## src/rtl/burst_trans_splitter_ipa.sv

```systemverilog
// Cuts each 1D transfer into bursts of at most MCHAN_BURST_LENGTH bytes
// that never cross an external-address burst boundary.
`ifndef MCHAN_OPC_WIDTH
`define MCHAN_OPC_WIDTH 2
`endif
`ifndef MCHAN_LEN_WIDTH
`define MCHAN_LEN_WIDTH 16
`endif

module burst_trans_splitter_ipa #(
  parameter int TRANS_SID_WIDTH    = 1,
  parameter int TCDM_ADD_WIDTH     = 12,
  parameter int EXT_ADD_WIDTH      = 29,
  parameter int MCHAN_BURST_LENGTH = 64,
  parameter int MCHAN_OPC_WIDTH    = `MCHAN_OPC_WIDTH,
  parameter int MCHAN_LEN_WIDTH    = `MCHAN_LEN_WIDTH
) (
  input  logic                       clk_i,
  input  logic                       rst_i,
  input  logic                       mchan_req_i,
  output logic                       mchan_gnt_o,
  input  logic [TRANS_SID_WIDTH-1:0] mchan_sid_i,
  input  logic [MCHAN_OPC_WIDTH-1:0] mchan_opc_i,
  input  logic [MCHAN_LEN_WIDTH-1:0] mchan_len_i,
  input  logic                       mchan_inc_i,
  input  logic [TCDM_ADD_WIDTH-1:0]  mchan_tcdm_add_i,
  input  logic [EXT_ADD_WIDTH-1:0]   mchan_ext_add_i,
  output logic                       burst_req_o,
  input  logic                       burst_gnt_i,
  output logic [TRANS_SID_WIDTH-1:0] burst_sid_o,
  output logic [MCHAN_OPC_WIDTH-1:0] burst_opc_o,
  output logic [MCHAN_LEN_WIDTH-1:0] burst_len_o,
  output logic                       burst_inc_o,
  output logic [TCDM_ADD_WIDTH-1:0]  burst_tcdm_add_o,
  output logic [EXT_ADD_WIDTH-1:0]   burst_ext_add_o,
  output logic                       burst_last_o,
  output logic                       busy_o
);
  localparam int OFF_W = $clog2(MCHAN_BURST_LENGTH);

  // one extra bit so a full-length transfer (len = all ones) fits as a byte count
  typedef logic [MCHAN_LEN_WIDTH:0]   cnt_t;
  typedef logic [MCHAN_LEN_WIDTH-1:0] len_t;
  typedef logic [EXT_ADD_WIDTH-1:0]   ext_t;
  typedef logic [TCDM_ADD_WIDTH-1:0]  tcdm_t;
  typedef enum logic {IDLE, SPLIT} state_t;

  state_t                     state_q, state_d;
  logic [TRANS_SID_WIDTH-1:0] sid_q;
  logic [MCHAN_OPC_WIDTH-1:0] opc_q;
  logic                       inc_q;
  tcdm_t                      tcdm_q;
  ext_t                       ext_q;
  cnt_t                       rem_q;

  cnt_t to_bnd, chunk;
  logic last, accept, bgrant;

  assign to_bnd = cnt_t'(MCHAN_BURST_LENGTH) - cnt_t'(ext_q[OFF_W-1:0]);
  assign chunk  = (rem_q < to_bnd) ? rem_q : to_bnd;
  assign last   = (chunk == rem_q);
  assign accept = mchan_req_i & mchan_gnt_o;
  assign bgrant = burst_req_o & burst_gnt_i;

  always_comb begin
    state_d          = state_q;
    mchan_gnt_o      = 1'b0;
    burst_req_o      = 1'b0;
    busy_o           = 1'b0;
    burst_sid_o      = '0;
    burst_opc_o      = '0;
    burst_len_o      = '0;
    burst_inc_o      = 1'b0;
    burst_tcdm_add_o = '0;
    burst_ext_add_o  = '0;
    burst_last_o     = 1'b0;
    case (state_q)
      IDLE: begin
        // grant is masked while reset is held so nothing is accepted then
        mchan_gnt_o = ~rst_i;
        if (mchan_req_i && !rst_i) state_d = SPLIT;
      end
      SPLIT: begin
        burst_req_o      = 1'b1;
        busy_o           = 1'b1;
        burst_sid_o      = sid_q;
        burst_opc_o      = opc_q;
        burst_len_o      = len_t'(chunk - cnt_t'(1));
        burst_inc_o      = inc_q;
        burst_tcdm_add_o = tcdm_q;
        burst_ext_add_o  = ext_q;
        burst_last_o     = last;
        if (burst_gnt_i && last) state_d = IDLE;
      end
      default: state_d = IDLE;
    endcase
  end

  always_ff @(posedge clk_i or posedge rst_i) begin
    if (rst_i) begin
      state_q <= IDLE;
      sid_q   <= '0;
      opc_q   <= '0;
      inc_q   <= 1'b0;
      tcdm_q  <= '0;
      ext_q   <= '0;
      rem_q   <= '0;
    end else begin
      state_q <= state_d;
      if (accept) begin
        sid_q  <= mchan_sid_i;
        opc_q  <= mchan_opc_i;
        inc_q  <= mchan_inc_i;
        tcdm_q <= mchan_tcdm_add_i;
        ext_q  <= mchan_ext_add_i;
        rem_q  <= cnt_t'(mchan_len_i) + cnt_t'(1);
      end else if (bgrant && !last) begin
        rem_q  <= rem_q - chunk;
        ext_q  <= ext_q + ext_t'(chunk);
        tcdm_q <= tcdm_q + tcdm_t'(chunk);
      end
    end
  end
endmodule

```

## config.mk

```make
export PLATFORM = ihp-sg13g2
export DESIGN_NAME = burst_trans_splitter_ipa
export DESIGN_NICKNAME = d
export VERILOG_FILES = /design/src/rtl/burst_trans_splitter_ipa.sv
export SDC_FILE = /design/constraint.sdc
export NUM_CORES = 1
export LEC_CHECK = 0
export ABC_AREA = 0
export BUFFER_PORTS_ARGS = -buffer_cell sg13g2_buf_4
export CAP_MARGIN = 20
export CORE_AREA = 18 18 172 160
export CTS_BUF_LIST = sg13g2_buf_4 sg13g2_buf_8 sg13g2_buf_16
export DETAILED_ROUTE_END_ITERATION = 12
export DIE_AREA = 0 0 190 178
export PLACE_DENSITY_LB_ADDON = 0.2
export SYNTH_ARGS = -nofsm -noshare
export SYNTH_HDL_FRONTEND = slang
export SYNTH_SLANG_ARGS = --single-unit
```

## constraint.sdc

```tcl
create_clock -name clk_i -period 6 [get_ports clk_i]
set_input_delay 0.6 -clock clk_i [delete_from_list [all_inputs] [get_ports clk_i]]
set_output_delay 0.6 -clock clk_i [all_outputs]
set_load 0.005 [all_outputs]
```

==> results of run 1 <==
## sequential cells by signal (all words and copies together), names as in the netlist
register and count:
ext_q 29, rem_q 17, tcdm_q 12, opc_q 2, inc_q 1, sid_q 1, state_q 1
## stage by stage
stage | instances | hold WS (ns) | area [sq um] | worst slack, ns | total power [mW]
after global routing | 860 | 0.3334 | 11820 | 2.290 | 2.544
after CTS | 860 | 0.3169 | 11820 | 2.559 | 2.416
after floorplan | 723 | 0.2832 | 9413 | 3.411 | 1.498
final | 860 | 0.3205 | 11820 | 2.539 | 2.408
after detailed placement | 842 | 0.3097 | 11070 | 2.887 | 1.845
after global placement | 842 | 0.3020 | 11070 | 3.043 | 1.827
## power by group through the flow
| stage | combinational (mW) | clock, mW | sequential, mW |
|---|---|---|---|
| after floorplan | 0.645 | 0 | 0.852 |
| after global placement | 0.926 | 0 | 0.902 |
| after detailed placement | 0.938 | 0 | 0.907 |
| after CTS | 0.948 | 0.566 | 0.902 |
| after global routing | 1.04 | 0.582 | 0.921 |
| final | 0.948 | 0.558 | 0.903 |
## critical path, delay by kind of cell (launching register included)
| kind | cells | cell delay [ns] |
|---|---|---|
| AOI/OAI and AO/OA | 2 | 0.32 |
| xor gates and xnor gates | 1 | 0.34 |
| buffers and inverters | 4 | 0.63 |
| DFF | 1 | 0.17 |
| and+or+nand+nor | 7 | 1.07 |
## cell type report
| class | instances | area, sq um |
|---|---|---|
| clock inverter | 1 | 5.443 |
| sequential | 63 | 3086 |
| multi-input combinational | 555 | 5490 |
| fill | 1259 | 9660 |
| inverter | 39 | 212.3 |
| timing repair buffer | 185 | 2279 |
| clock buffer | 17 | 749.3 |
## worst max path at each step
| stage | to | slack, ns | cells past startpoint |
|---|---|---|---|
| 2_1_floorplan | burst_len_o[10] | 3.41 | 15 |
| 3_3_place_gp | burst_len_o[6] | 3.04 | 14 |
| 3_5_place_dp | burst_len_o[13] | 2.89 | 14 |
| 4_1_cts | burst_len_o[13] | 2.56 | 14 |
| 5_1_grt | burst_len_o[13] | 2.29 | 14 |
| 6_report | burst_len_o[13] | 2.54 | 14 |
## cells in the mapped netlist, drive strengths merged (12+ instances only)
library cell | instances | share of area, %
nand2 | 85 | 6.6
o21ai | 76 | 7.3
nor2 | 67 | 5.2
buf | 66 | 6.6
dfrbpq | 63 | 33
a21oi | 49 | 4.8
and2 | 49 | 4.7
xnor2 | 42 | 6.5
inv | 39 | 2.3
nand3 | 36 | 3.5
nor3 | 17 | 1.8
nand2b | 16 | 1.5
a221oi | 14 | 2.2
mux2 | 14 | 2.7
a22oi | 13 | 1.5
xor2 | 13 | 2.0
nand4 | 12 | 1.4
## cell families (layout without fill, tap and decap cells)
logic type | after synthesis | count (layout) | share of synthesized area, %
AND/OR/NAND/NOR | 323 | 323 | 29.80
AO/OA/AOI/OAI | 163 | 163 | 17.32
buffers and inverters | 105 | 242 | 8.886
flip-flops | 63 | 63 | 32.79
XOR/XNOR | 55 | 55 | 8.482
multiplexers | 14 | 14 | 2.718
## routing by layer
layer,part of all wire [%],vias up,track usage [%]
Metal5,0.056,-,0
Metal3,45,188,14.72
Metal4,4.6,4,0.4312
Metal2,50,2429,22.64
Metal1,-,2770,-
==> impl_metrics.ini, run 1 <==
[status]
status = finished with violations
violations = max-fanout violations

[worst_hold_path]
hold_start = sid_q
hp-class = reg2reg
whs_path_depth = 1
holdPathEnd = sid_q

[route]
firstDrtPassIters = 4
routed_wirelength_um = 23140
wl_metal2_um = 11620
dr_total_vias = 5391
drt_iter0_markers = 362
routed-wl-metal4_um = 1065
metal3WireLength_um = 10440
drc_errors = 0
post_drt_wl_per_cell_um = 26.90
routed_via_density = 6.269
antenna_left = 0

[die]
core_sq_um = 21480
fp-row-count = 37
die_h_um = 178
num_io_pins = 130
tap_cells = 0
die_w_um = 190
start_util_pct = 43.82
dieArea_sq_um = 33820

[logic_synthesis]
syn_area_per_cell_sq_um = 13.02
synth-seq-area-share_pct = 32.79
syn_area_sq_um = 9413
ys_seq_elements = 63
syn_nets = 788
ys_types = 36
synth_top_flop_cell = dfrbpq_1
synth_cells = 723
yosysWarnings = 1

[clock_network]
holdBufCountCts = 0
clkSlewWorstSetupHoldPaths_ns = 0.03
clock_sinks = 63
cts_tree = done
max-clock-path-buffers = 2
cts_setup_buffers = 0
htree_levels = 4
clock_latency_ns = 0.29
clock-root-buffer = buf_8
cts_resized = 0
cts_buffers = 17

[timing]
worst_pin_slew_ns = 0.5426
fmax_ghz = 0.2889
drv_fanout = 1
setup_tns_ns = 0
period_needed_ns = 3.461
rsz0062_at_grt = false
slew_viol_final = 0
finalSetupViolCount = 0
fin_worst_skew_ns = 0.004585
period_share_pct = 57.69
slew_headroom_pct = 78.36
finalHoldViolations = 0

[power]
peakVddDrop_uv = 3214
leakagePower_nw = 677.3
seqPwrFrac_pct = 37.5
internal-power_mw = 1.653
p_sw_share_pct = 31.31
p_sw_mw = 0.7539
p_per_area_nw_per_um2 = 203.7
clockPowerShare_pct = 23.2
power_frac_comb_pct = 39.3

[finish]
nets = 926
final_cell_mix = buf_4 (129), nand2_1 (84), o21ai_1 (76)
layout-drive-gt1-share_pct = 18.26
area_delta_synth_final_pct = 25.60
layout_commonest_cell = buf_4
final_util_pct = 55.03
antenna_cells = 0

[global_route]
antenna_found_initial = 0
grt_pass1_wl_um = 35880
grt_pass1_vias = 5473
grt_max_degree = 17
track_usage_pct = 9.194
grt_overflow = 0

[worst_setup_path]
r2r_end = ext_q[24]
reg2reg_from = ext_q[1]
crit_top_cell = buf_1
worstSetupPathType = reg2out
cp-startpoint = ext_q[1]
worstPathCellList = buf_1 > buf_1 > nor3_2 > xnor2_1 > nor2_1 > nor3_2 > a21oi_2 > o21ai_1 > nand2_1 > nand2b_1 > nor2_1 > and3_1 > buf_1 > buf_4
cp_slowest_stage_delay_ns = 0.34
critical-path-slowest-cell = xnor2_1
cp-start-kind = register
arrival_ns = 2.86
cp_max_fo = 8
critPathRequiredTime_ns = 5.40
reg2regPathDepth = 16
end_kind = output port
r2r_slack_ns = 2.92

[job]
max-cap-violations = 0

[placement]
place_hpwl_um = 18670
port_buffers = 129
routabilityCongestion = 0.5319
Power figures use the tool's default switching activity.
==> run 2: changes to the inputs <==
clock period = 2.86 ns   (was 6 ns; I/O delays follow)
==> run 2 against run 1 <==
Routed wire length increased by 0.52%; the run still ends with max-fanout violations unresolved; cell area rose by 1.8%; clock skew rose by 0.0081 ns; critical path depth unchanged; clock-buffer cell count is the same.
==> impl_metrics.ini, run 2 (synthesized netlist as in run 1, its figures left out) <==
[status]
status = finished with violations
violations = max-fanout violations

[finish]
n_fill_cell = 1234
nets = 949
final_cell_area_sq_um = 12030
layout_commonest_cell = buf_4
layout-drive-gt1-share_pct = 19.37
reg.largest.list = ext_q (29), rem_q (17), tcdm_q (12)
fin_cells = 883
area_delta_synth_final_pct = 27.80
final_cell_mix = buf_4 (131), nand2_1 (84), o21ai_1 (76)
largest_register = ext_q
largest_register_ffs = 29
antenna_cells = 0

[route]
routed_via_density = 6.239
drc_errors = 0
metal3WireLength_um = 10350
wl_metal2_um = 12030
post_drt_wl_per_cell_um = 26.34
firstDrtPassIters = 6
routed-wl-metal4_um = 878
antenna_left = 0
routed_wirelength_um = 23260
drt_iter0_markers = 320
dr_total_vias = 5509

[worst_setup_path]
arrival_ns = 2.38
critical-path-slowest-cell = or4_1
cp-start-kind = register
cp_slowest_stage_delay_ns = 0.26
cp_max_fo = 8
end_kind = output port
worstPathCellList = or4_1 > buf_2 > or2_2 > mux2_1 > a21o_1 > a21o_2 > nand2_2 > buf_4 > mux2_1 > nand2b_2 > nor2_2 > and3_2 > buf_4 > buf_4
worstSetupPathType = reg2out
critPathRequiredTime_ns = 2.57
crit_top_cell = buf_4

[power]
p_sw_mw = 1.577
internal-power_mw = 3.501
peakVddDrop_uv = 6231
p_per_area_nw_per_um2 = 422.2
p_sw_share_pct = 31.06
seqPwrFrac_pct = 37.4
power_frac_comb_pct = 39.6
clockPowerShare_pct = 23.0
leakagePower_nw = 673.7

[die]
core_sq_um = 21480
dieArea_sq_um = 33820
fp-row-count = 37
die_w_um = 190
start_util_pct = 43.82
die_h_um = 178
tap_cells = 0
num_io_pins = 130

[global_route]
metal4_usage_pct = 0.1213
grt_pass1_vias = 5466
grt_overflow = 0
grt_max_degree = 17
grtUsagemetal3_pct = 14.60
antenna_found_initial = 0
metal2_usage_pct = 23.35
grt.busiest_layer = Metal2
track_usage_pct = 9.247
grt_pass1_wl_um = 36180

[timing]
period_share_pct = 93.16
worst_pin_slew_ns = 0.3730
worst_slack_ns = 0.1956
setup_tns_ns = 0
finalSetupViolCount = 0
period_needed_ns = 2.664
finalHoldViolations = 0
slew_viol_final = 0
slew_headroom_pct = 85.13
fmax_ghz = 0.3753
fin_worst_skew_ns = 0.01273
drv_fanout = 1

[clock_network]
clock-root-buffer = buf_8
cts_buffers = 17
clock_latency_ns = 0.30
htree_levels = 4
max-clock-path-buffers = 2
clock_sinks = 63
clkSlewWorstSetupHoldPaths_ns = 0.03
cts_tree = done

[placement]
place_inst = 850
pre_cts_slack_ns = 0.1801
routabilityCongestion = 0.5353
place_hpwl_um = 18910
dpl-instance-area_sq_um = 11130
port_buffers = 129

[worst_hold_path]
hp-class = in2reg

[job]
max-cap-violations = 0
## run 2: changes by cell type in the layout (fill, tap and decap cells not counted), sizes merged
cell / delta
buf: +23
## run 2: worst paths after layout
path,start,end,slack (ns),cells past startpoint
max,ext_q[1],burst_len_o[11],0.20,14
min,mchan_tcdm_add_i[2],tcdm_q[2],0.15,3
max reg2reg,ext_q[1],tcdm_q[10],0.21,12
min reg2reg,rem_q[11],rem_q[11],0.32,2
max in group asynchronous,rst_i,ext_q[10],1.82,5
min in group asynchronous,rst_i,ext_q[27],0.29,2
## run 2: timing repair
item                       in CTS  in global routing
gates resized for setup         6                  7
pin swaps                       1                  8
setup endpoints to repair       8                 24
hold buffers                    0                  0
setup buffers                   1                 14
## run 2: critical path, delay by kind of cell (launching register included)
family / cells / cell delay (ns)
buffers and inverters: 4 / 0.47
and+or+nand+nor: 6 / 0.82
AOI/OAI and AO/OA: 2 / 0.31
DFF: 1 / 0.21
muxes: 2 / 0.27
## run 2: layout make-up
cell class | count | area (sq um) | share of cell area [%]
Clock buffer | 17 | 749.3 | 6.229
Sequential cell | 63 | 3090 | 25.69
Inverter | 39 | 214.1 | 1.780
Clock inverter | 1 | 5.443 | 0.04525
Timing Repair Buffer | 208 | 2469 | 20.53
Multi-Input combinational cell | 555 | 5501 | 45.73
## run 2: per-layer routing
layer   vias to the layer above  part of all wire, %
Metal5                        -                0.017
Metal3                      188                   45
Metal4                        2                  3.8
Metal1                     2802                    -
Metal2                     2517                   52
## run 2: power by group through the flow
stage / combinational, mW / clock (mW) / sequential [mW]
5_1_grt: 2.22 / 1.22 / 1.94
6_report: 2.01 / 1.17 / 1.90
2_1_floorplan: 1.35 / 0 / 1.79
3_5_place_dp: 1.96 / 0 / 1.91
4_1_cts: 1.98 / 1.18 / 1.90
3_3_place_gp: 1.93 / 0 / 1.89
## run 2: per-stage QoR
stage          total power [mW]  hold slack (ns)  utilization (%)
2_1_floorplan             3.142           0.2832                -
3_3_place_gp              3.820           0.2964            51.81
3_5_place_dp              3.868           0.3091            51.81
4_1_cts                   5.062           0.1319            55.41
5_1_grt                   5.387           0.1062            56.00
6_report                  5.079           0.1471            56.00
==> run 3: changes to the inputs <==
clock period = 3.35 ns   (was 2.86 ns; I/O delays follow)
==> run 3 against run 2 <==
Critical endpoint is now burst_len_o[12]; highest routed layer unchanged; cell area decreased by 1.2%; flip-flop and latch count unchanged; setup slack gained 0.023 ns; the run still ends with max-fanout violations unresolved; die area is the same; clock skew is 0.0073 ns lower; sequential power shrank 15%; register-to-register slack better by 0.19 ns; clock-buffer cell count is the same.
==> impl_metrics.ini, run 3 (synthesized netlist as in run 1, its figures left out) <==
[route]
firstDrtPassIters = 5
wl_metal2_um = 12140
post_drt_wl_per_cell_um = 26.82
drt_iter0_markers = 323
routed_wirelength_um = 23280
drc_errors = 0
antenna_left = 0
routed_via_density = 6.188
dr_total_vias = 5371
metal3WireLength_um = 10350
routed-wl-metal4_um = 782

[timing]
slew_headroom_pct = 84.36
period_needed_ns = 3.131
fmax_ghz = 0.3194
setup_tns_ns = 0
whs_ns = 0.2012
rsz0062_at_grt = false
fin_worst_skew_ns = 0.005402
worst_pin_slew_ns = 0.3921
finalHoldViolations = 0
period_share_pct = 93.47
finalSetupViolCount = 0
slew_viol_final = 0
drv_fanout = 1

[worst_setup_path]
end_kind = output port
critical-path-slowest-cell = or4_1
cp_max_fo = 7
reg2regPathDepth = 13
worstPathCellList = or4_1 > buf_1 > or2_1 > buf_1 > mux2_1 > a21o_1 > a21o_2 > nand2_2 > mux2_1 > nand2b_1 > nor2_1 > and3_1 > buf_1 > buf_4
crit_top_cell = buf_1
arrival_ns = 2.80
cp_slowest_stage_delay_ns = 0.26
critPathRequiredTime_ns = 3.01
worstSetupPathType = reg2out
cp-start-kind = register

[finish]
fin_cells = 868
register_area_sq_um = 3086
area_delta_synth_final_pct = 26.25
layout_commonest_cell = buf_4
largest_register_ffs = 29
n_fill_cell = 1263
antenna_cells = 0
final_cell_mix = buf_4 (129), nand2_1 (84), o21ai_1 (76)
nets = 934
reg.largest.list = ext_q (29), rem_q (17), tcdm_q (12)
multi_input_area_sq_um = 5490
layout-drive-gt1-share_pct = 18.32
largest_register = ext_q

[die]
die_h_um = 178
num_io_pins = 130
fp-row-count = 37
dieArea_sq_um = 33820
core_sq_um = 21480
tap_cells = 0
start_util_pct = 43.82
die_w_um = 190

[global_route]
metal4_usage_pct = 0.01348
metal2_usage_pct = 23.69
grt_overflow = 0
grt.busiest_layer = Metal2
grt_pass1_vias = 5468
track_usage_pct = 9.259
grt_pass1_wl_um = 36370
grtUsagemetal3_pct = 14.47
grt_max_degree = 17
antenna_found_initial = 0

[clock_network]
clock_sinks = 63
cts_buffers = 17
clock_latency_ns = 0.29
clkSlewWorstSetupHoldPaths_ns = 0.03
max-clock-path-buffers = 2
htree_levels = 4
cts_tree = done
clock-root-buffer = buf_8

[status]
status = finished with violations
violations = max-fanout violations

[power]
fin_total_pwr_mw = 4.307
p_sw_mw = 1.337
p_per_area_nw_per_um2 = 362.4
clockPowerShare_pct = 23.2
internal-power_mw = 2.969
seqPwrFrac_pct = 37.6
leakagePower_nw = 675.1
peakVddDrop_uv = 4757
p_sw_share_pct = 31.05
power_frac_comb_pct = 39.3

[worst_hold_path]
whs_path_depth = 3
hp-class = in2reg

[placement]
place_hpwl_um = 18910
place_inst = 846
port_buffers = 129
routabilityCongestion = 0.5040

[job]
max-cap-violations = 0
run 3: cell count changes in the layout (fill, tap and decap cells not counted), sizes merged:
cell,delta
buf,-15
run 3: final timing paths:
check	start	end	slack (ns)
hold / removal	mchan_tcdm_add_i[2]	tcdm_q[2]	0.20
min in group asynchronous	rst_i	tcdm_q[11]	0.35
max in group asynchronous	rst_i	state_q	2.15
setup / recovery	ext_q[3]	burst_len_o[12]	0.22
hold reg to reg	opc_q[0]	opc_q[0]	0.31
setup reg to reg	ext_q[3]	tcdm_q[9]	0.40
run 3: critical path: cells and delay by family, from the launching register on:
kind / cells / cell delay [ns]
AND/OR/NAND/NOR: 6 / 1.04
buffers and inverters: 4 / 0.59
multiplexers: 2 / 0.36
AO/OA/AOI/OAI: 2 / 0.25
flip-flops: 1 / 0.24
run 3: per-layer routing:
| layer | part of all wire [%] | vias to the layer above |
|---|---|---|
| Metal4 | 3.4 | 2 |
| Metal1 | - | 2775 |
| Metal3 | 44 | 153 |
| Metal2 | 52 | 2441 |
| Metal5 | 0.017 | - |
run 3: power by group through the flow:
stage / Clock [mW] / Sequential (mW) / Combinational, mW
finish: 0.997 / 1.62 / 1.69
CTS: 1.01 / 1.62 / 1.69
floorplan: 0 / 1.53 / 1.16
global placement: 0 / 1.62 / 1.64
detailed placement: 0 / 1.63 / 1.67
global route: 1.04 / 1.66 / 1.86
run 3: repair_timing:
item | 4_1_cts | 5_1_grt
endpoints found under the setup margin | 0 | 7
resized for setup | 0 | 0
hold endpoints to repair | 0 | 0
hold buffers | 0 | 0
setup buffers | 0 | 4
run 3: final cells by class:
type | count | area share, %
Inverter | 39 | 1.786
Clock buffer | 17 | 6.305
Multi-Input combinational cell | 555 | 46.20
Sequential cell | 63 | 25.97
Timing Repair Buffer | 193 | 19.69
Clock inverter | 1 | 0.04580
run 3: per-stage QoR:
stage	cell area [sq um]	utilization, %	setup WS, ns
floorplan	9413	-	1.026
global placement	11100	51.66	0.5967
detailed placement	11100	51.66	0.4901
CTS	11850	55.18	0.1535
global route	11880	55.32	0.05367
finish	11880	55.32	0.2189
